===== src/rtl/merge_seq_n.sv =====
// merge_seq_n: merges two pre-sorted N-key lists into one 2N-key sorted vector, one key per clock.
// Define MERGE_DESCENDING_EN to merge descending-sorted lists (key 0 of c is the largest).
module merge_seq_n #(
  parameter int WIDTH = 8,
  parameter int N     = 4
) (
  input  logic                   clk,
  input  logic                   rst,
  input  logic [1:0]             load,
  input  logic [2*N*WIDTH-1:0]   inba,
  input  logic                   start,
  output logic                   busy,
  output logic                   done,
  output logic [2*N*WIDTH-1:0]   c
);

  localparam int PW = $clog2(N + 1);
  localparam int OW = $clog2(2 * N + 1);

  typedef enum logic [1:0] {S_IDLE, S_MERGE, S_FIN} state_t;

  state_t state_q, state_d;

  logic [N-1:0][WIDTH-1:0]   a_q, b_q;
  logic [2*N-1:0][WIDTH-1:0] wbuf_q;
  logic [PW-1:0]             ia_q, ib_q;
  logic [OW-1:0]             o_q;

  logic [WIDTH-1:0] ka, kb;
  logic             a_left, b_left, a_wins, take_a, last;

  // Head-of-list keys; an exhausted pointer selects nothing and is masked by a_left/b_left.
  always_comb begin
    ka = '0;
    kb = '0;
    for (int i = 0; i < N; i++) begin
      if (ia_q == PW'(i)) ka = a_q[i];
      if (ib_q == PW'(i)) kb = b_q[i];
    end
    a_left = (ia_q != PW'(N));
    b_left = (ib_q != PW'(N));
`ifdef MERGE_DESCENDING_EN
    a_wins = (ka >= kb);
`else
    a_wins = (ka <= kb);
`endif
    take_a = !b_left || (a_left && a_wins);
    last   = (o_q == OW'(2 * N - 1));
  end

  always_comb begin
    state_d = state_q;
    case (state_q)
      S_IDLE:  if (start) state_d = S_MERGE;
      S_MERGE: if (last)  state_d = S_FIN;
      S_FIN:   state_d = S_IDLE;
      default: state_d = S_IDLE;
    endcase
  end

  always_ff @(posedge clk or posedge rst) begin
    if (rst) state_q <= S_IDLE;
    else     state_q <= state_d;
  end

  assign busy = (state_q != S_IDLE);

  always_ff @(posedge clk or posedge rst) begin
    if (rst) begin
      a_q    <= '0;
      b_q    <= '0;
      wbuf_q <= '0;
      ia_q   <= '0;
      ib_q   <= '0;
      o_q    <= '0;
      c      <= '0;
      done   <= 1'b0;
    end else begin
      done <= 1'b0;
      case (state_q)
        S_IDLE: begin
          if (load[0]) a_q <= inba[N*WIDTH-1:0];
          if (load[1]) b_q <= inba[2*N*WIDTH-1:N*WIDTH];
          if (start) begin
            ia_q <= '0;
            ib_q <= '0;
            o_q  <= '0;
          end
        end
        S_MERGE: begin
          for (int k = 0; k < 2 * N; k++)
            if (o_q == OW'(k)) wbuf_q[k] <= take_a ? ka : kb;
          if (take_a) ia_q <= ia_q + PW'(1);
          else        ib_q <= ib_q + PW'(1);
          o_q <= o_q + OW'(1);
        end
        S_FIN: begin
          // Result is published atomically; c never shows a partial merge.
          c    <= wbuf_q;
          done <= 1'b1;
        end
        default: ;
      endcase
    end
  end

endmodule


===== config.mk =====
export PLATFORM = ihp-sg13g2
export DESIGN_NAME = merge_seq_n
export DESIGN_NICKNAME = d
export VERILOG_FILES = /design/src/rtl/merge_seq_n.sv
export SDC_FILE = /design/constraint.sdc
export NUM_CORES = 1
export LEC_CHECK = 0
export ABC_CLOCK_PERIOD_IN_PS = 7600
export BUFFER_PORTS_ARGS = -buffer_cell sg13g2_buf_4
export CORE_ASPECT_RATIO = 1.75
export CORE_MARGIN = 24
export CORE_UTILIZATION = 54
export DETAILED_ROUTE_END_ITERATION = 6
export HOLD_SLACK_MARGIN = 0.08
export PLACE_DENSITY = 0.81
export SYNTH_ARGS = -nofsm -noshare
export SYNTH_HDL_FRONTEND = slang
export SYNTH_SLANG_ARGS = --single-unit

===== constraint.sdc =====
create_clock -name clk -period 7.6 [get_ports clk]
set_clock_uncertainty 0.15 [all_clocks]
set_input_delay 1.52 -clock clk [delete_from_list [all_inputs] [get_ports clk]]
set_output_delay 1.52 -clock clk [all_outputs]
set_load 0.01 [all_outputs]

## Yosys cells after proc, flatten, opt, wreduce, memory -nomap -nowiden

Cells that the tools add are included.

- Add/subtract/negate cells: 3
- $lt $le $gt $ge: 1
- Equal/unequal tests: 21
- Muxes and demuxes: 20
- Reduce and logical (&&, ||, !) cells: 23

Operators by type and width:

| cell | count |
|---|---|
| two-way mux 8 bit | 9 |
| AND reduction 2 bit | 12 |
| equality test 4 x 3 -> 1 bit (second input constant) | 4 |
| equality test 3 x 2 -> 1 bit (second input constant) | 4 |
| one-hot mux 3 bit (2 select lines) | 2 |
| two-way mux 3 bit | 3 |
| equality test 4 x 2 -> 1 bit (second input constant) | 2 |
| <= comparator 8 bit | 1 |
| != test 2 bit (second input constant) | 4 |
| one-hot mux 4 bit (2 select lines) | 1 |
| adder 3 x 1 -> 3 bit (second input constant) | 2 |
| equality test 3 x 1 -> 1 bit (second input constant) | 2 |
| logical NOT 3 bit | 2 |
| != test 3 bit (second input constant) | 2 |
| AND reduction 3 bit | 2 |
| adder 4 x 1 -> 4 bit (second input constant) | 1 |
| equality test 4 x 1 -> 1 bit (second input constant) | 1 |
| logical NOT 4 bit | 1 |
| two-way mux 2 bit | 2 |
| two-way mux 4 bit | 1 |
| one-hot mux 2 bit (2 select lines) | 1 |
| nonzero test 2 bit | 2 |
| equality test 2 x 1 -> 1 bit (second input constant) | 1 |
| equality test 2 bit (second input constant) | 1 |
| other kinds (5) | 5 |

- Bits in registers: 205
- Input port bits: 69
- Logic and storage cells: 90

## Depth between registers and ports, before layout

Gate-level depths: netlist of the first run.

- Depth in word-level cells: 10
- Mapped depth: 13
- Mapped depth without buffers: 8

## Worst setup path after synthesis of the first run

OpenSTA, ideal clock, no wires.

- Path type: input port to flip-flop
- From: input load[0]
- To: register a_q[0] in the netlist's numbering
- Data arrival time: 2.004 ns
- Setup slack: 5.324 ns
- Cell stages on the path: 3
- Buffers on the path: 1
- Cell sequence: nand2_1 buf_1 mux2_1

- Cells in the longest elaborated chain, start to end: 1

Ends and longest elaborated chain:

| what | RTL line | source |
|---|---|---|
| start: declaration | 9 | `input logic [1:0] load,` |
| AND reduction 2 bit (no line) | n/a |  |
| end signal: assignment | 82 | `if (load[0]) a_q <= inba[N*WIDTH-1:0];` |
| end: declaration | 24 | `logic [N-1:0][WIDTH-1:0] a_q, b_q;` |

Every way passes these cells.
A chain may end at the register's enable or synchronous reset.

## Worst setup path after layout of the first run

- From: register ia_q[0]
- To: register wbuf_q[43] in the netlist's numbering

- Cells in the longest elaborated chain, start to end: 9
- Elaborated cells on any way between the ends: 13
- Classes of those cells: order compare: 1; eq/ne: 4; mux: 5; reduce/logical: 3

Ends and longest elaborated chain:

| what | RTL line | source |
|---|---|---|
| start: declaration | 26 | `logic [PW-1:0] ia_q, ib_q;` |
| start signal: assignment | 93 | `if (take_a) ia_q <= ia_q + PW'(1);` |
| logical NOT 3 bit | 37 | `if (ia_q == PW'(i)) ka = a_q[i];` |
| two-way mux 8 bit (4 in a row) | 37 |  |
| <= comparator 8 bit | 45 | `a_wins = (ka <= kb);` |
| logical AND 1 bit | 47 | `take_a = !b_left \|\| (a_left && a_wins);` |
| logical OR 1 bit | 47 |  |
| two-way mux 8 bit (*) | 92 | `if (o_q == OW'(k)) wbuf_q[k] <= take_a ? ka : kb;` |
| end signal: indexed assignment | 92 |  |
| end: declaration | 25 | `logic [2*N-1:0][WIDTH-1:0] wbuf_q;` |

Every way passes the cells marked *; elsewhere a longest branch is shown, timed or not.

==> results of run 1 <==
-- layout by cell type (no fill, tap or decap), drive strengths merged, types with 3 or more instances in the layout --
| cell type | netlist | final |
|---|---|---|
| buf | 51 | 247 |
| dfrbpq | 205 | 205 |
| mux2 | 130 | 130 |
| nor2 | 85 | 85 |
| a21oi | 66 | 66 |
| nand2 | 21 | 21 |
| mux4 | 16 | 16 |
| nand3 | 16 | 16 |
| o21ai | 14 | 14 |
| inv | 13 | 13 |
| nand2b | 11 | 11 |
| a221oi | 10 | 10 |
| and2 | 10 | 10 |
| nor3 | 9 | 9 |
| a22oi | 8 | 8 |
| and3 | 8 | 8 |
| nor2b | 7 | 7 |
| nand4 | 7 | 7 |
| a21o | 6 | 6 |
| nand3b | 5 | 5 |
| or2 | 3 | 3 |
-- logic make-up after synthesis --
| group | count (synthesis) | synth area share |
|---|---|---|
| flops | 205 | 0.608 |
| simple gates | 185 | 0.0947 |
| mux | 146 | 0.180 |
| compound gates | 104 | 0.0784 |
| buf+inv | 64 | 0.0387 |
| xor+xnor | 1 | 0.000878 |
-- worst min-delay path, delay by kind of cell (launching register included) --
| family | cells | cell delay, ps |
|---|---|---|
| compound gates | 1 | 30 |
| flops | 1 | 170 |
| simple gates | 1 | 60 |
-- sequential cells by signal, indices dropped and copies added (netlist names) --
name / flops
wbuf_q: 64
ia_q: 3
o_q: 4
a_q: 32
ib_q: 3
state_q: 2
done: 1
c: 64
b_q: 32
-- layer usage --
metal | vias to the layer above | global-route usage | part of all wire
Metal1 | 3066 | - | -
Metal3 | 183 | 0.113 | 0.41
Metal5 | - | 0 | 0.000067
Metal2 | 2810 | 0.211 | 0.55
Metal4 | 2 | 0.00419 | 0.040
-- report_power, final --
part	total, mW	switching (mW)	internal [mW]
clock	0.888	0.298	0.589
sequential	2.36	0.204	2.16
combinational	1.48	0.800	0.683
total	4.73	1.30	3.43
-- worst max path at each step --
stage,endpoint,slack (ps)
after floorplan,a_q[0],2250
after global placement,wbuf_q[62],4430
after detailed placement,wbuf_q[3],4310
after CTS,wbuf_q[43],4260
after global routing,wbuf_q[27],3990
final,wbuf_q[43],4250
-- final cells by class --
cell class	instances	area share
inverter	13	0.00356
sequential	205	0.505
clock buffer	34	0.0710
multi-input combinational	436	0.294
timing repair buffer	213	0.127
-- through the flow --
step           instances  cell area (µm²)  power, mW  worst slack, ps  utilization
2_1_floorplan        705            16500       3.46             2250            -
3_3_place_gp         867            18500       3.78             4430        0.617
3_5_place_dp         867            18500       3.85             4310        0.617
4_1_cts              901            19900       4.75             4260        0.664
5_1_grt              901            19900       4.95             3990        0.664
6_report             901            19900       4.73             4250        0.664
==> reports/results.txt, run 1 <==
final setup fails = 0
CP required = 7580 ps
Core ar. = 0.0299 mm²
status = completed
FF+latch count, synth = 205
FMAX = 298 MHz
dpl hpwl = 23400 µm
GPL Wtd Cong = 0.540
Initial DRC Count = 313
crit start category = flip-flop
Avg Vias per Cell = 6.73
Mapped Avg Cell Area = 23.4 µm²
WS Path Type = reg2reg
wire length per cell = 33.1 µm
FF-to-FF path depth = 10
CP cell instances = buf_1, buf_1, mux4_1, nand2b_1, a221oi_1, or3_1, and4_1, a221oi_1, a221oi_1, a21oi_2
Synth top area share = 0.608
largest net degree at the start of global routing = 9
reg2reg end = wbuf_q[43]
port buffer count = 134
CP Depth = 10
hold_ws = 154 ps
clock insertion delay at the later pin of the skew report = 300 ps
Slew @ Worst Pin = 1130 ps
unrepaired setup endpoints after global routing = no
Hold Path End = wbuf_q[47]
worst vdd ir = 4.34 mV
Well-Tap Cells = 0
vias in the first global route = 6397
Initial Util = 0.552
Cell Rows = 60
via count = 6061
Max Cap Viol = 0
DR WL Metal3 = 12300 µm
CP delay by family, top = compound AO/OA/AOI/OAI gates
CTS sink cnt = 205
Final ANT Viol Nets = 0
# fillers = 1236
Post-Route WL = 29800 µm
CP peak stage delay = 950 ps
flip-flop and latch area = 0.0100 mm²
final hold violations = 0
Multi-input gate area = 0.00584 mm²
Metal2 WL = 16300 µm
CTS Buf Count = 31
drc violations = 0
share of cells above drive strength 1 = 0.241
power per cell area = 238 mW/mm²
syn_nets = 774
clock-pin slew on the worst setup and hold paths = 30 ps
mapped cell area = 0.0165 mm²
Cells on Worst Hold Path = 2
CP most frequent cell = a221oi_1
Buf/Inv on CP = 2
part of the Yosys area used for sequential elements = 0.608
synth cell count leaders = dfrbpq_1, mux2_1, nor2_1, a21oi_2, buf_1
hold path startpoint = wbuf_q[47]
CTS max path bufs = 3
Yosys warnings = 1
hold buffer count at CTS = 0
Area growth, synth to finish = 20.3%
cell taking the most area after synthesis = dfrbpq_1
Metal4 Routed Length = 1200 µm
leakage = 818 nW
ant diodes = 0
DR pass1 iterations = 5
Critical-path top delay cell = a221oi_1
minimum clock period = 3350 ps
cells after synthesis = 705
setup tns final = 0 ps
I/O pin cnt = 135
post-synthesis cell type count = 31
Die X = 180 µm
die height = 279 µm
flop2flop setup slack = 4250 ps
antenna violations before repair = 0
Critical Path Fanout Max = 8
CTS tree = done
nets@finish = 969
total die area = 0.0504 mm²
max-slew violation count = 0
dominant cells by area after synthesis = dfrbpq_1, mux2_1, a21oi_2
root buf cell = buf_8
max-fanout violation count = 0
H-tree levels = 2
Worst R2R Start = ia_q[0]
Min-Delay Path Class = reg2reg
grt ovf = 0
Main synth FF type = dfrbpq_1
crit share post-route = 0.441
crit path from = ia_q[0]
wire length of the first global-routing pass = 46200 µm
Worst Path Arrival = 3340 ps
Tot GR Track Use = 0.0789
most common cell in the netlist = dfrbpq_1
PostCTS Resize Cnt = 0
Rel. slew slack = 0.551
Post-CTS Setup Bufs = 0
crit path capture type = flip-flop
No activity file was read; power rests on OpenSTA's default activity.
==> inputs of run 2 (changes only) <==
--- a/config.mk
+++ b/config.mk
@@ -5,7 +5,7 @@
 export SDC_FILE = /design/constraint.sdc
 export NUM_CORES = 1
 export LEC_CHECK = 0
-export ABC_CLOCK_PERIOD_IN_PS = 7600
+export ABC_CLOCK_PERIOD_IN_PS = 3200
 export BUFFER_PORTS_ARGS = -buffer_cell sg13g2_buf_4
 export CORE_ASPECT_RATIO = 1.75
 export CORE_MARGIN = 24
==> constraint.sdc (replaced) <==
create_clock -name clk -period 3.2 [get_ports clk]
set_clock_uncertainty 0.15 [all_clocks]
set_input_delay 0.64 -clock clk [delete_from_list [all_inputs] [get_ports clk]]
set_output_delay 0.64 -clock clk [all_outputs]
set_load 0.01 [all_outputs]
==> run 2 against run 1 <==
  * Critical path depth unchanged
  * Clock power rose by 140%
  * Largest power group unchanged
  * Die area stayed put
  * Sequential power grew 140%
  * Sequential share of layout area fell by 0.19 points
  * Fmax grew 26%
  * Non-clock buffer count rose by 10
==> reports/results.txt, run 2 (same netlist as run 1, synthesis figures left out) <==
status = completed
ant diodes = 0
nets@finish = 979
drc violations = 0
grt ovf = 0
Area growth, synth to finish = 20.8%
CTS Buf Count = 31
FMAX = 374 MHz
max-slew violation count = 0
wire length of the first global-routing pass = 46100 µm
Max Cap Viol = 0
final setup fails = 0
H-tree levels = 2
CP cell instances = buf_1, mux4_1, o21ai_1, nand3_1, a22oi_1, and4_1, buf_1, a21o_1, mux2_1, a21oi_1
largest net degree at the start of global routing = 9
Slew @ Worst Pin = 449 ps
final hold violations = 0
DR pass1 iterations = 4
commonest non-fill, non-tap cell in the layout = dfrbpq_1
CP peak stage delay = 380 ps
# fillers = 1302
Die X = 180 µm
clock-pin slew on the worst setup and hold paths = 30 ps
Critical Path Fanout Max = 8
crit share post-route = 0.835
crit start category = flip-flop
share of cells above drive strength 1 = 0.240
dpl hpwl = 23600 µm
CTS max path bufs = 3
pre-CTS setup slack = 577 ps
leakage = 800 nW
crit path capture type = flip-flop
CTS tree = done
wire length per cell = 33.0 µm
CP most frequent cell = buf_1
design area = 0.0200 mm²
die height = 279 µm
Initial Util = 0.552
minimum clock period = 2670 ps
Min-Delay Path Class = reg2reg
Avg Vias per Cell = 6.76
Tot Pwr = 11.3 mW
antenna violations before repair = 0
total die area = 0.0504 mm²
Final ANT Viol Nets = 0
setup tns final = 0 ps
Core ar. = 0.0299 mm²
Post-Route WL = 30100 µm
CP required = 3210 ps
vias in the first global route = 6322
worst vdd ir = 9.46 mV
Initial DRC Count = 339
via count = 6162
GPL Wtd Cong = 0.539
Post-CTS Setup Bufs = 0
PnR worst setup slack = 529 ps
Well-Tap Cells = 0
Cell Rows = 60
Placement Cell Area = 0.0186 mm²
Critical-path top delay cell = mux2_1
Tot GR Track Use = 0.0793
Rel. slew slack = 0.821
Top Registers = c: 64 flops, wbuf_q: 64 flops
CTS sink cnt = 205
port buffer count = 134
WS Path Type = reg2reg
PostCTS Resize Cnt = 0
max-fanout violation count = 0
I/O pin cnt = 135
most frequent cells in the layout = dfrbpq_1, buf_4, mux2_1
hold buffer count at CTS = 0
power per cell area = 566 mW/mm²
clock insertion delay at the later pin of the skew report = 290 ps
root buf cell = buf_8
Worst Path Arrival = 2680 ps
unrepaired setup endpoints after global routing = no
[run 2: changes by cell type in the layout (fill, tap and decap cells not counted), sizes merged]
cell  before  now
buf      247  257
[run 2: path summary, 6_finish.rpt]
kind | cells after the start | slack [ps] | startpoint | endpoint
max in group asynchronous | 6 | 1520 | rst | wbuf_q[16]
worst max register to register | 10 | 530 | ib_q[0] | wbuf_q[21]
min in group asynchronous | 3 | 610 | rst | a_q[25]
worst max-delay path | 10 | 530 | ib_q[0] | wbuf_q[21]
worst min-delay path | 2 | 150 | wbuf_q[47] | wbuf_q[47]
worst min register to register | 2 | 150 | wbuf_q[47] | wbuf_q[47]
[run 2: layer usage]
metal	vias up	routed length (µm)	GRT usage
Metal2	2847	16200	0.212
Metal5	-	0	0
Metal4	0	1420	0.00624
Metal3	215	12500	0.112
Metal1	3100	-	-
[run 2: through the flow]
step,cells,util,hold slack [ps]
floorplan,705,-,131
global placement,877,0.620,144
detailed placement,877,0.620,143
CTS,911,0.667,153
global route,911,0.667,169
finish,911,0.667,153
[run 2: report_power, final]
group,switching [mW],internal [mW]
clock,0.705,1.40
sequential,0.504,5.13
combinational,1.90,1.66
total,3.11,8.19
[run 2: final cells by class]
cell class                 count  area [µm²]  area share
sequential                   205       10000       0.503
timing repair buffer         223        2590       0.130
clock buffer                  34        1410      0.0707
inverter                      13        72.6     0.00364
multi-input combinational    436        5840       0.293
[run 2: critical path, delay by kind of cell, from the launching register on]
kind	cells	cell delay, ps
and+or+nand+nor	2	360
DFF	1	300
AOI/OAI and AO/OA	4	580
muxes	2	720
buffers and inverters	2	420
==> inputs of run 3 (changes only) <==
--- a/config.mk
+++ b/config.mk
@@ -5,7 +5,7 @@
 export SDC_FILE = /design/constraint.sdc
 export NUM_CORES = 1
 export LEC_CHECK = 0
-export ABC_CLOCK_PERIOD_IN_PS = 3200
+export ABC_CLOCK_PERIOD_IN_PS = 2600
 export BUFFER_PORTS_ARGS = -buffer_cell sg13g2_buf_4
 export CORE_ASPECT_RATIO = 1.75
 export CORE_MARGIN = 24
==> constraint.sdc (replaced) <==
create_clock -name clk -period 2.6 [get_ports clk]
set_clock_uncertainty 0.15 [all_clocks]
set_input_delay 0.52 -clock clk [delete_from_list [all_inputs] [get_ports clk]]
set_output_delay 0.52 -clock clk [all_outputs]
set_load 0.01 [all_outputs]
==> run 3 against run 2 <==
  * First-iteration DRC count increased by 12%
  * Critical path depth is 1 higher
  * Utilization is 0.24 points higher
  * Critical endpoint is now wbuf_q[38]
  * Register-to-register slack got worse by 350 ps
==> reports/results.txt, run 3 (same netlist as run 1, synthesis figures left out) <==
total die area = 0.0504 mm²
final hold violations = 0
Worst Path Arrival = 2430 ps
Tot Pwr = 14.0 mW
port buffer count = 134
CP delay by family, top = compound AO/OA/AOI/OAI gates
Rel. slew slack = 0.755
max-slew violation count = 0
via count = 6159
wire length of the first global-routing pass = 46100 µm
Final ANT Viol Nets = 0
most frequent cells in the layout = dfrbpq_1, buf_4, mux2_1
share of cells above drive strength 1 = 0.251
CTS Buf Count = 31
DR WL Metal3 = 12500 µm
clock power share = 0.186
Die X = 180 µm
# fillers = 1266
P_int = 10.1 mW
Top Registers = c: 64 flops, wbuf_q: 64 flops
nets@finish = 985
Max Cap Viol = 0
grt ovf = 0
DR pass1 iterations = 4
Tot GR Track Use = 0.0784
final setup fails = 0
CTS sink cnt = 205
CTS max path bufs = 3
Psw = 3.83 mW
CP cell instances = buf_4, mux4_1, or2_1, a221oi_1, or3_1, and4_1, a221oi_1, buf_2, a221oi_1, buf_2, a21oi_2
largest net degree at the start of global routing = 9
max-fanout violation count = 0
vias in the first global route = 6393
minimum clock period = 2420 ps
Slew @ Worst Pin = 614 ps
unrepaired setup endpoints after global routing = no
Critical Path Fanout Max = 8
leakage = 801 nW
CP peak stage delay = 300 ps
wire length per cell = 32.6 µm
crit start category = flip-flop
status = completed
Avg Vias per Cell = 6.72
Well-Tap Cells = 0
die height = 279 µm
FMAX = 414 MHz
clock-pin slew on the worst setup and hold paths = 30 ps
Critical-path top delay cell = dfrbpq_1
worst vdd ir = 9.99 mV
antenna violations before repair = 0
switching fraction of total power = 0.274
Core ar. = 0.0299 mm²
ant diodes = 0
hold buffer count at CTS = 0
WS Path Type = reg2reg
setup tns final = 0 ps
CP required = 2610 ps
Initial Util = 0.552
commonest non-fill, non-tap cell in the layout = dfrbpq_1
CTS tree = done
H-tree levels = 2
GPL Wtd Cong = 0.536
clock insertion delay at the later pin of the skew report = 300 ps
power per cell area = 698 mW/mm²
Buf/Inv on CP = 3
crit path capture type = flip-flop
I/O pin cnt = 135
drc violations = 0
Finished Core Util = 0.669
Metal4 Routed Length = 987 µm
Area growth, synth to finish = 21.2%
dpl hpwl = 23600 µm
CP most frequent cell = a221oi_1
crit share post-route = 0.929
Metal2 WL = 16400 µm
Logic pwr share = 0.318
Cell Rows = 60
Initial DRC Count = 381
Post-Route WL = 29900 µm
root buf cell = buf_8
Flop pwr share = 0.497
Min-Delay Path Class = reg2reg
## run 3: cell count changes in the layout (fill, tap and decap cells not counted)
cell,delta
buf_2,+10
buf_1,-5
buf_4,+1
inv_2,-1
inv_4,+1
## run 3: metal layers
layer / up-vias / part of all wire / track usage
Metal5: - / 0.00040 / 0
Metal4: 2 / 0.033 / 0.00294
Metal3: 161 / 0.42 / 0.114
Metal2: 2887 / 0.55 / 0.209
Metal1: 3109 / - / -
## run 3: cell type report
cell class,instances,area (µm²),area share
Clock buffer,34,1410,0.0705
Inverter,13,76.2,0.00380
Multi-Input combinational cell,436,5840,0.292
Sequential cell,205,10000,0.501
Timing Repair Buffer,229,2660,0.133
## run 3: what timing repair did
action,4_1_cts,5_1_grt
setup endpoints to repair,0,60
resized for setup,0,2
setup buffers,0,1
## run 3: power groups by stage
stage	clock network (mW)	logic, mW	registers (mW)
2_1_floorplan	0	3.34	6.74
4_1_cts	2.61	4.40	6.97
6_report	2.60	4.44	6.94
5_1_grt	2.71	4.81	7.08
3_5_place_dp	0	4.37	6.99
3_3_place_gp	0	4.21	6.95
## run 3: worst reg2reg max path: cells and delay by family (launching register included)
kind	cells	stage delay [ps]
AO/OA/AOI/OAI	4	590
flip-flops	1	300
multiplexers	1	210
buffers and inverters	3	530
AND/OR/NAND/NOR	3	510
## run 3: per-stage QoR
step | area [µm²] | worst slack (ps) | hold slack, ps | cells
2_1_floorplan | 16500 | 622 | 131 | 705
3_3_place_gp | 18600 | 251 | 144 | 882
5_1_grt | 20000 | 14.5 | 172 | 917
6_report | 20000 | 183 | 154 | 917
3_5_place_dp | 18600 | 147 | 146 | 882
4_1_cts | 20000 | 125 | 155 | 916
## run 3: worst paths after layout
| check | to | cells past startpoint | start | slack [ps] |
|---|---|---|---|---|
| worst min register to register | wbuf_q[23] | 2 | wbuf_q[23] | 150 |
| max in group asynchronous | c[33] | 5 | rst | 1330 |
| worst min-delay path | wbuf_q[23] | 2 | wbuf_q[23] | 150 |
| worst max-delay path | wbuf_q[38] | 11 | ib_q[1] | 180 |
| worst max register to register | wbuf_q[38] | 11 | ib_q[1] | 180 |
| min in group asynchronous | wbuf_q[57] | 3 | rst | 480 |
